==> config.mk <==
export PLATFORM = asap7
export DESIGN_NAME = wb_port_arbiter_flat
export DESIGN_NICKNAME = d
export VERILOG_FILES = /design/src/rtl/wb_port_arbiter_if.sv /design/src/rtl/wb_port_arbiter.sv /design/src/flat_wrapper.sv
export SDC_FILE = /design/constraint.sdc
export NUM_CORES = 1
export LEC_CHECK = 0
export BUFFER_PORTS_ARGS = -buffer_cell BUFx2_ASAP7_75t_R
export CORE_AREA = 1 1 13.7 17.1
export CORNER = BC
export CTS_CLUSTER_DIAMETER = 25
export DETAILED_ROUTE_END_ITERATION = 6
export DIE_AREA = 0 0 14.7 18.1
export PLACE_DENSITY_LB_ADDON = 0.15
export SLEW_MARGIN = 20
export SYNTH_ARGS = -nofsm -noshare
export SYNTH_HDL_FRONTEND = slang
export SYNTH_SLANG_ARGS = --single-unit
==> constraint.sdc <==
# times in ps, capacitances in fF
create_clock -name clk -period 280 [get_ports clk]
set_input_delay 28 -clock clk [delete_from_list [all_inputs] [get_ports clk]]
set_output_delay 28 -clock clk [all_outputs]
set_load 0.5 [all_outputs]
==> src/rtl/wb_port_arbiter_if.sv <==
// Signal bundle around the single register-file write port: pipeline writeback,
// long-latency result offer, decode hazard inputs and the arbitrated RF write.
interface wb_port_arbiter_if;
  logic        RegWriteW;
  logic [4:0]  WriteRegW;
  logic [31:0] ResultW;
  logic        md_valid;
  logic [4:0]  md_reg;
  logic [31:0] md_data;
  logic        md_ready;
  logic        issue_valid;
  logic [4:0]  issue_reg;
  logic [4:0]  RsD;
  logic [4:0]  RtD;
  logic        RegWriteD;
  logic [4:0]  WriteRegD;
  logic        StallD;
  logic        StallW;
  logic        rf_we;
  logic [4:0]  rf_waddr;
  logic [31:0] rf_wdata;

  modport master (
    output RegWriteW, WriteRegW, ResultW, md_valid, md_reg, md_data,
           issue_valid, issue_reg, RsD, RtD, RegWriteD, WriteRegD,
    input  md_ready, StallD, StallW, rf_we, rf_waddr, rf_wdata
  );

  modport slave (
    input  RegWriteW, WriteRegW, ResultW, md_valid, md_reg, md_data,
           issue_valid, issue_reg, RsD, RtD, RegWriteD, WriteRegD,
    output md_ready, StallD, StallW, rf_we, rf_waddr, rf_wdata
  );
endinterface

==> src/rtl/wb_port_arbiter.sv <==
// Shares one RF write port between the writeback stage and a 2-entry mul/div result
// FIFO, with starvation forcing and a pending-register scoreboard for decode stalls.
module wb_port_arbiter #(
  parameter int unsigned STARVE_MAX = 3
) (
  input logic              clk,
  input logic              rst_n,
  wb_port_arbiter_if.slave bus
);
  localparam int unsigned CW = (STARVE_MAX < 1) ? 1 : $clog2(STARVE_MAX + 1);
  localparam logic [CW-1:0] STARVE_LIM = CW'(STARVE_MAX);

  logic            live_q;
  logic [4:0]      ent_reg_q  [2];
  logic [31:0]     ent_data_q [2];
  logic            wr_ptr_q, rd_ptr_q;
  logic [1:0]      count_q, count_d;
  logic [CW-1:0]   starve_q, starve_d;
  logic [31:0]     pending_q, pending_d;

  logic            fifo_empty, fifo_full, force_head, grant_fifo, push, issue_set, stall_dec;
  logic [4:0]      head_reg, waddr;
  logic [31:0]     head_data;

  always_comb begin
    fifo_empty = (count_q == 2'd0);
    fifo_full  = (count_q == 2'd2);
    force_head = (starve_q == STARVE_LIM);
    grant_fifo = !fifo_empty && (!bus.RegWriteW || force_head);
    push       = bus.md_valid && live_q && !fifo_full;
    head_reg   = ent_reg_q[rd_ptr_q];
    head_data  = ent_data_q[rd_ptr_q];
    waddr      = grant_fifo ? head_reg : bus.WriteRegW;

    // Bit 0 of pending_q is never set, so register 0 cannot stall.
    stall_dec  = live_q && (pending_q[bus.RsD] || pending_q[bus.RtD] ||
                 (bus.RegWriteD && pending_q[bus.WriteRegD]) ||
                 (bus.issue_valid && pending_q[bus.issue_reg]));
    issue_set  = bus.issue_valid && !stall_dec && (bus.issue_reg != 5'd0);

    pending_d = pending_q;
    if (grant_fifo) pending_d[head_reg] = 1'b0;
    if (issue_set)  pending_d[bus.issue_reg] = 1'b1;
    pending_d[0] = 1'b0;

    case ({push, grant_fifo})
      2'b10:   count_d = count_q + 2'd1;
      2'b01:   count_d = count_q - 2'd1;
      default: count_d = count_q;
    endcase

    if (fifo_empty || grant_fifo)  starve_d = '0;
    else if (starve_q != STARVE_LIM) starve_d = starve_q + CW'(1);
    else                           starve_d = starve_q;
  end

  assign bus.md_ready = live_q && !fifo_full;
  assign bus.StallD   = stall_dec;
  assign bus.StallW   = !fifo_empty && bus.RegWriteW && force_head;
  assign bus.rf_waddr = waddr;
  assign bus.rf_wdata = grant_fifo ? head_data : bus.ResultW;
  assign bus.rf_we    = live_q && (grant_fifo || bus.RegWriteW) && (waddr != 5'd0);

  always_ff @(posedge clk or negedge rst_n) begin
    if (!rst_n) begin
      live_q        <= 1'b0;
      wr_ptr_q      <= 1'b0;
      rd_ptr_q      <= 1'b0;
      count_q       <= '0;
      starve_q      <= '0;
      pending_q     <= '0;
      ent_reg_q[0]  <= '0;
      ent_reg_q[1]  <= '0;
      ent_data_q[0] <= '0;
      ent_data_q[1] <= '0;
    end else begin
      live_q    <= 1'b1;
      count_q   <= count_d;
      starve_q  <= starve_d;
      pending_q <= pending_d;
      if (push) begin
        ent_reg_q[wr_ptr_q]  <= bus.md_reg;
        ent_data_q[wr_ptr_q] <= bus.md_data;
        wr_ptr_q             <= ~wr_ptr_q;
      end
      if (grant_fifo) rd_ptr_q <= ~rd_ptr_q;
    end
  end
endmodule

==> src/flat_wrapper.sv <==
// flat-port wrapper written by rule: the top's interface ports become plain ports
module wb_port_arbiter_flat 
#(
  parameter int unsigned STARVE_MAX = 3
)
  (clk, rst_n, bus_RegWriteW, bus_WriteRegW, bus_ResultW, bus_md_valid, bus_md_reg, bus_md_data, bus_issue_valid, bus_issue_reg, bus_RsD, bus_RtD, bus_RegWriteD, bus_WriteRegD, bus_md_ready, bus_StallD, bus_StallW, bus_rf_we, bus_rf_waddr, bus_rf_wdata);
  wb_port_arbiter_if bus_i ();
  input logic clk;
  input logic rst_n;
  input wire logic [$bits(bus_i.RegWriteW)-1:0] bus_RegWriteW;
  input wire logic [$bits(bus_i.WriteRegW)-1:0] bus_WriteRegW;
  input wire logic [$bits(bus_i.ResultW)-1:0] bus_ResultW;
  input wire logic [$bits(bus_i.md_valid)-1:0] bus_md_valid;
  input wire logic [$bits(bus_i.md_reg)-1:0] bus_md_reg;
  input wire logic [$bits(bus_i.md_data)-1:0] bus_md_data;
  input wire logic [$bits(bus_i.issue_valid)-1:0] bus_issue_valid;
  input wire logic [$bits(bus_i.issue_reg)-1:0] bus_issue_reg;
  input wire logic [$bits(bus_i.RsD)-1:0] bus_RsD;
  input wire logic [$bits(bus_i.RtD)-1:0] bus_RtD;
  input wire logic [$bits(bus_i.RegWriteD)-1:0] bus_RegWriteD;
  input wire logic [$bits(bus_i.WriteRegD)-1:0] bus_WriteRegD;
  output wire logic [$bits(bus_i.md_ready)-1:0] bus_md_ready;
  output wire logic [$bits(bus_i.StallD)-1:0] bus_StallD;
  output wire logic [$bits(bus_i.StallW)-1:0] bus_StallW;
  output wire logic [$bits(bus_i.rf_we)-1:0] bus_rf_we;
  output wire logic [$bits(bus_i.rf_waddr)-1:0] bus_rf_waddr;
  output wire logic [$bits(bus_i.rf_wdata)-1:0] bus_rf_wdata;
  assign bus_i.RegWriteW = bus_RegWriteW;
  assign bus_i.WriteRegW = bus_WriteRegW;
  assign bus_i.ResultW = bus_ResultW;
  assign bus_i.md_valid = bus_md_valid;
  assign bus_i.md_reg = bus_md_reg;
  assign bus_i.md_data = bus_md_data;
  assign bus_i.issue_valid = bus_issue_valid;
  assign bus_i.issue_reg = bus_issue_reg;
  assign bus_i.RsD = bus_RsD;
  assign bus_i.RtD = bus_RtD;
  assign bus_i.RegWriteD = bus_RegWriteD;
  assign bus_i.WriteRegD = bus_WriteRegD;
  assign bus_md_ready = bus_i.md_ready;
  assign bus_StallD = bus_i.StallD;
  assign bus_StallW = bus_i.StallW;
  assign bus_rf_we = bus_i.rf_we;
  assign bus_rf_waddr = bus_i.rf_waddr;
  assign bus_rf_wdata = bus_i.rf_wdata;
  wb_port_arbiter #(.STARVE_MAX(STARVE_MAX)) u_core (.clk(clk), .rst_n(rst_n), .bus(bus_i));
endmodule
# Word-level counts from Yosys, hierarchy flattened
# Index checks and enable logic that the tools add are counted.
# totals
reg_bits	112
latchBits	0
ram_bits	0
romBits	0
word_cells	97
mem_count	0
# classes
n_addsub	3
mul	0
n_div	0
magnitude_cmp	10
eq_ne	5
shift	0
n_mux	31
bitwise	7
reduce_logical	31
# op_table
cell	n
32-bit 2-to-1 mux	7
64-bit bitwise mux	1
32-bit AND	1
32-bit demux with 1-bit select	1
32-bit inverter	1
32-bit bitwise OR	1
5-bit by 6-bit < comparator with 1-bit output (second input constant)	5
5-bit 2-to-1 mux	5
1-bit binary-select mux with 5-bit select	4
1-bit logical AND	16
10-bit bitwise mux	1
1-bit demux with 5-bit select	2
5-bit by 1-bit greater-or-equal comparator with 1-bit output (second input constant)	2
5-bit nonzero test	2
2-bit == test (second input constant)	3
1-bit logical OR	6
1-bit 2-to-1 mux	6
5-bit demux with 1-bit select	1
2-bit by 1-bit adder with 2-bit output (second input constant)	2
2-bit greater-or-equal comparator (second input constant)	2
1-bit zero test	4
2-bit 2-to-1 mux	2
1-bit inverter with 2-bit output	2
2-bit case mux with 2 select lines	1
7 further kinds	9

# Depth between registers and ports, before layout
# Gate-level depths: netlist of the first run.
# logic_depth
depth_word	13
ltp_mapped	10
ltp_nobuf	7

# Least setup slack after synthesis of the first run
# Ideal clock, no wire load.
# synth_timing
path_kind	register -> output
start	reg u_core.pending_q[19]
end	out bus_StallD
t_arrival_ps	223.3
t_required_ps	252.0
setup_slack_ps	28.7
path_stages_with_launch	9
n_path_buf	1
cell_sequence	DFFASRHQNx1 AND2x2 AO21x1 AO222x2 OR2x2 OA211x2 OA33x2 BUFx3 NAND2x1
# synth_via
elab_chain_cells	6
word_cells_on_any_way	14
classes_between	8 x mux; 6 x reduce/logical
# synth_lines
element	line	source
from (decl)	wb_port_arbiter.sv:19	logic [31:0] pending_q, pending_d;
from (signal assigned)	wb_port_arbiter.sv:80	pending_q <= pending_d;
1-bit binary-select mux with 5-bit select, on equally long branches	wb_port_arbiter.sv:36, wb_port_arbiter.sv:37	
1-bit 2-to-1 mux, on equally long branches	wb_port_arbiter.sv:36, wb_port_arbiter.sv:37	
1-bit logical OR or 1-bit logical AND (tied branches)	wb_port_arbiter.sv:36, wb_port_arbiter.sv:37	
1-bit logical OR	wb_port_arbiter.sv:36	stall_dec = live_q && (pending_q[bus.RsD] || pending_q[bus.RtD] ||
1-bit logical OR (*)	wb_port_arbiter.sv:37	(bus.RegWriteD && pending_q[bus.WriteRegD]) ||
1-bit logical AND (*)	wb_port_arbiter.sv:36	
to (decl)	flat_wrapper.sv:23	output wire logic [$bits(bus_i.StallD)-1:0] bus_StallD;
# Every way passes the cells marked *; elsewhere a longest branch is shown, timed or not. The select of a mux whose other input is x is not followed.

# Worst setup path in the final report of the first run
# layout_timing
start	reg u_core.pending_q[18]
end	out bus_StallD
# Same word-level chain as after synthesis.

==> reports/results.ini, run 1 <==
[placed_design]
gp_congestion = 0.605
dp_hpwl_um = 1970
pre_cts_slack_ps = 23.6
dp.cells = 1193
portBuffers = 140

[clock_tree]
cts_inserted_buffers = 9
clkTransAtPathRegs_ps = 28
clock_path_buffers = 2
clk_latency_ps = 53
tritoncts = done
root_buffer = BUFx4
htree_levels = 3
cts.sinks = 112

[yosys]
ys.flop_type = DFFASRHQNx1
syn_inst = 862
synth.avg_cell_area_um2 = 0.131
synth.top_cells.by_area = DFFASRHQNx1 (38%), AO21x1 (11%), NAND2x1 (6.7%)
synthArstFlopShare = 1.00
synth_top_area_share = 0.376
ys_ff_latch = 112
synth_cell_types = 33
synth-seq-area-share = 0.376
yosys_warnings = 1
syn-cell-area_um2 = 113
synth_top_area_cell = DFFASRHQNx1

[floorplan]
fp.dieArea_um2 = 266
die_h_um = 18.1
start_util = 0.561
pin_count = 141
core-area_um2 = 201
num_rows = 59
die_w_um = 14.7

[routing]
routed_wirelength_um = 2740
drtAntennaViolNets = 0
vias = 9265
drc = 0
vias_per_cell = 7.02
drt_iter0_markers = 272
wl_per_cell_um = 2.08
first_pass_iters = 4

[cells_and_area]
final_cell_mix = BUFx2 (215), AO21x1 (136), TIEHIx1 (113), DFFASRHQNx1 (112), NAND2x1 (86)
final_common_cell = BUFx2
drive_above_1_share = 0.420
diodes = 0
layout.nets = 1297
fin_cells = 1320
syn2layout_area_growth_pct = 24.4

[worst_setup_path]
r2r_setup_slack_ps = 22
startpoint_type = flip-flop
reg2reg_depth = 10
worstPathRequired_ps = 252
critPathLaunch = u_core.pending_q[18]$_DFF_PN0_
r2r-start = u_core.pending_q[31]$_DFF_PN0_
end_kind = primary output
worstSetupPathType = reg -> out
arrival_ps = 259
cp_max_fo = 4
reg2reg_to = u_core.pending_q[2]$_DFF_PN0_

[sta]
rsz0062_at_grt = yes
fmax_mhz = 3480
min_period_ps = 287
hold_violations = 1
fin_crit_sh = 1.03
finClkSkew_ps = 5.99
worst_slack_ps = -7.22
timing_max_transition_violations_final = 0
slew_headroom = 0.133
worstMarginPinSlew_ps = 278
tns_ps = -7.22
hold_slack_ps = -1.86
setup_violations = 1

[global_routing]
grt_max_degree = 113
grt_pass1_wl_um = 4300
grt_overflow_total = 0
first_global_vias = 8689
track_usage = 0.127

[worst_hold_path]
hold_class = in -> async

[run]
cap_violations = 0

[pwr]
p_leak_nw = 71.5
ir_worst_vdd_uv = 6510
p_total_mw = 3.63
power.density_nw_per_um2 = 25800

[run_status]
outcome = complete, but fails checks
violations = negative hold slack, negative setup slack

flip-flops by register name, indices dropped and copies added (netlist names):
register	count
u_core.ent_data_q	64
u_core.pending_q	31
u_core.ent_reg_q	10
u_core.count_q	2
u_core.starve_q	2
u_core.live_q	1
u_core.rd_ptr_q	1
u_core.wr_ptr_q	1
per-layer routing:
| layer | vias to the layer above | track usage | wire length [um] |
|---|---|---|---|
| M5 | 0 | 0.0435 | 128 |
| M4 | 110 | 0.0342 | 309 |
| M1 | 3518 | - | - |
| M7 | - | 0 | 0 |
| M3 | 646 | 0.280 | 1460 |
| M6 | 0 | 0 | 0 |
| M2 | 4991 | 0.259 | 846 |
stage by stage:
stage | utilization | cell area [um2]
floorplan | - | 118
global placement | 0.641 | 129
detailed placement | 0.641 | 129
CTS | 0.693 | 140
global route | 0.698 | 141
finish | 0.698 | 141
cell type report:
type                            count  area (um2)
Tie cell                          113        4.94
Tap cell                          118        3.44
Multi-Input combinational cell    599        61.9
Inverter                           86        3.81
Timing Repair Buffer              276        21.7
Clock buffer                       10        1.09
Sequential cell                   112        42.5
Clock inverter                      6        1.28
Fill cell                        1136        60.7
critical path, cell delays in order, from the launching register on:
cell and delay (ps):
DFFASRHQNx1 56, AND2x2 22, AO21x1 16, OR3x1 21, AND4x1 12, OR4x1 28, AO21x2 22, NAND2x1 13
BUFx3 14
logic make-up (layout without fill, tap and decap cells):
logic type             after synthesis  after routing  share of synthesized area
AO/OA/AOI/OAI                      310            311                      0.316
AND/OR/NAND/NOR                    282            282                      0.221
buffers and inverters              151            378                     0.0784
flip-flops                         112            112                      0.376
XOR/XNOR                             6              6                    0.00851
other                                1            113                   0.000387
what timing repair did:
item,in CTS,in global routing
setup endpoints to repair,31,34
pin swaps,8,6
hold buffers,71,6
gates resized for setup,9,6
setup buffers,27,6
hold endpoints to repair,76,14
cloned,1,0
cells in the mapped netlist (all sizes together) (3+ instances only):
cell       count
OR3           11
OA21          23
AND2          72
XNOR2          5
AO32           5
AO221          5
OAI21          6
NAND2         87
AOI21         31
AND4          11
OR2            7
INV           86
OR4            4
AND3          40
AOI211         3
BUF           65
OA211         65
AO21         138
DFFASRHQN    112
AO31          28
NOR2          48
how the worst max path moves through the flow:
stage / slack, ps / cells after the start / end
4_1_cts: -10 / 8 / bus_StallD
6_report: -7 / 8 / bus_StallD
2_1_floorplan: 29 / 8 / bus_StallD
5_1_grt: -12 / 8 / bus_StallD
3_3_place_gp: 25 / 8 / u_core.pending_q[25]$_DFF_PN0_
3_5_place_dp: 24 / 8 / u_core.pending_q[25]$_DFF_PN0_
power breakdown:
part | total, mW | leakage [nW] | switching, mW | internal, mW
logic | 2.04 | 57.0 | 0.963 | 1.08
clock network | 0.344 | 1.41 | 0.228 | 0.116
registers | 1.25 | 13.1 | 0.236 | 1.01
total | 3.63 | 71.5 | 1.43 | 2.20
Note: power is estimated with default switching activity, not from simulation.
==> run 2, diff against run 1 <==
- BUFFER_PORTS_ARGS: -buffer_cell BUFx2_ASAP7_75t_R -> -buffer_cell BUFx4_ASAP7_75t_R
- REMOVE_ABC_BUFFERS: not set -> 1
==> run 2 against run 1 <==
The flow finishes with violations (negative setup slack). Non-clock buffer count fell by 42. First-iteration DRC count fell by 14%. Total power rose by 1.8%. Combinational power rose by 3%. Sequential power barely moved. Critical path type unchanged. Largest power group unchanged.
==> reports/results.ini, run 2 (synthesized netlist as in run 1, its figures left out) <==
[sta]
finClkSkew_ps = 4.06
rsz0062_at_grt = yes
fin_crit_sh = 1.03
hold_slack_ps = 3.56
timing_max_transition_violations_final = 0
slew_headroom = 0.438
worst_slack_ps = -8.58
hold_violations = 0
fmax_mhz = 3470
worstMarginPinSlew_ps = 180
setup_violations = 1
min_period_ps = 289

[worst_setup_path]
reg2reg_depth = 11
max_stage_delay_ps = 48
worstPathRequired_ps = 252
r2r-start = u_core.pending_q[19]$_DFF_PN0_
cp_max_fo = 3
reg2reg_to = u_core.pending_q[29]$_DFF_PN0_
crit_path_frequent_cell = BUFx3
critPathLaunch = u_core.pending_q[19]$_DFF_PN0_
critPathCapture = bus_StallD
path_cells = BUFx3 -> BUFx3 -> NAND2x1 -> OA211x2 -> OA21x2 -> OAI21x1 -> AND3x1 -> OA33x2 -> NAND2x2 -> BUFx6f
end_kind = primary output
crit_slowest_cell = DFFASRHQNx1
startpoint_type = flip-flop
arrival_ps = 261
r2r_setup_slack_ps = 2
worstSetupPathType = reg -> out

[routing]
drc = 0
vias_per_cell = 7.12
drt_iter0_markers = 234
first_pass_iters = 4
routed_wirelength_um = 2760
wl_per_cell_um = 2.16
drtAntennaViolNets = 0
vias = 9082

[cells_and_area]
final_cell_mix = BUFx4 (147), AO21x1 (136), TIEHIx1 (113), DFFASRHQNx1 (112)
diodes = 0
largest_register_ffs = 64
largest_register = u_core.ent_data_q
largestRegisters = u_core.ent_data_q: 64 flops, u_core.pending_q: 31 flops, u_core.ent_reg_q: 10 flops
final_common_cell = BUFx4
syn2layout_area_growth_pct = 25.2
drive_above_1_share = 0.400
layout.nets = 1254
design_area_um2 = 141

[global_routing]
grt_max_degree = 68
grt_pass1_wl_um = 4240
first_global_vias = 8543
grt_overflow_total = 0
track_usage = 0.126

[floorplan]
start_util = 0.561
pin_count = 141
die_h_um = 18.1
die_w_um = 14.7
core-area_um2 = 201
num_rows = 59
fp.dieArea_um2 = 266

[clock_tree]
clkTransAtPathRegs_ps = 23
tritoncts = done
root_buffer = BUFx4
clock_path_buffers = 2
clk_latency_ps = 51
htree_levels = 3
cts.sinks = 112
cts_inserted_buffers = 9

[run_status]
outcome = complete, but fails checks
violations = negative setup slack

[pwr]
ir_worst_vdd_uv = 6210
p_leak_nw = 74.9
p_total_mw = 3.70
power.density_nw_per_um2 = 26100

[placed_design]
place_area_um2 = 133
gp_congestion = 0.616
dp_hpwl_um = 2030
portBuffers = 140

[worst_hold_path]
hold_class = in -> reg

[run]
cap_violations = 0

## run 2: cell count changes in the layout (fill, tap and decap cells not counted), moves of 2 or more
cell / before / now
NAND2x2: 1 / 4
BUFx3: 49 / 39
BUFx4: 9 / 147
BUFx2: 215 / 41
BUFx4f: 1 / 4
BUFx12f: 0 / 2
NAND2x1: 86 / 83
## run 2: worst min-delay path by stage
stage	from	to	slack [ps]	cells after the start
after floorplan	rst_n	u_core.count_q[0]$_DFFE_PN0P_	11	0
after global placement	u_core.starve_q[0]$_DFF_PN0_	u_core.starve_q[0]$_DFF_PN0_	46	1
after detailed placement	u_core.starve_q[0]$_DFF_PN0_	u_core.starve_q[0]$_DFF_PN0_	47	1
after CTS	bus_RegWriteW	u_core.starve_q[1]$_DFF_PN0_	2	3
after global routing	bus_md_data[1]	u_core.ent_data_q[33]$_DFFE_PN0P_	0.9	3
final	bus_RegWriteW	u_core.starve_q[1]$_DFF_PN0_	4	3
## run 2: layout make-up
class | count | area [um2]
flip-flops and latches | 112 | 42.5
clock inverters | 4 | 0.627
tie cells | 113 | 4.94
clock buffers | 11 | 1.22
repair buffers | 234 | 23.0
multi-input cells | 598 | 62.0
fillers | 1106 | 59.8
well taps | 118 | 3.44
inverters | 86 | 3.81
## run 2: critical path: cells and delay by family, from the launching register on
family	cells	cell delay (ps)
AOI/OAI and AO/OA	4	77
buffers and inverters	3	48
DFF	1	48
and+or+nand+nor	3	34
## run 2: routing by layer
metal / routed length (um) / part of all wire / up-vias / global-route usage
M1: - / - / 3429 / -
M5: 170 / 0.062 / 0 / 0.0571
M3: 1480 / 0.54 / 616 / 0.280
M2: 844 / 0.31 / 4900 / 0.253
M7: 0 / 0 / - / 0
M4: 259 / 0.094 / 137 / 0.0263
M6: 0 / 0 / 0 / 0
## run 2: repair_timing
action | CTS | global route
setup buffers | 15 | 12
hold buffers | 39 | 1
resized for setup | 8 | 14
setup endpoints to repair | 34 | 27
gates cloned | 0 | 1
endpoints found under the hold margin | 54 | 3
pin swaps | 7 | 15
## run 2: where the power goes
group          leakage [nW]  total (mW)  internal, mW  switching (mW)
clock network          1.30       0.327         0.119           0.208
logic                  60.5        2.11          1.15           0.952
registers              13.1        1.26          1.01           0.254
total                  74.9        3.70          2.28            1.42
## run 2: per-stage QoR
stage / cells / setup slack [ps] / util / TNS (ps)
floorplan: 909 / -106 / - / -3830
global placement: 1193 / 21.1 / 0.663 / 0
detailed placement: 1193 / 19.9 / 0.663 / 0
CTS: 1262 / -9.94 / 0.694 / -9.94
global route: 1276 / -12.7 / 0.703 / -14.8
finish: 1276 / -8.58 / 0.703 / -8.58
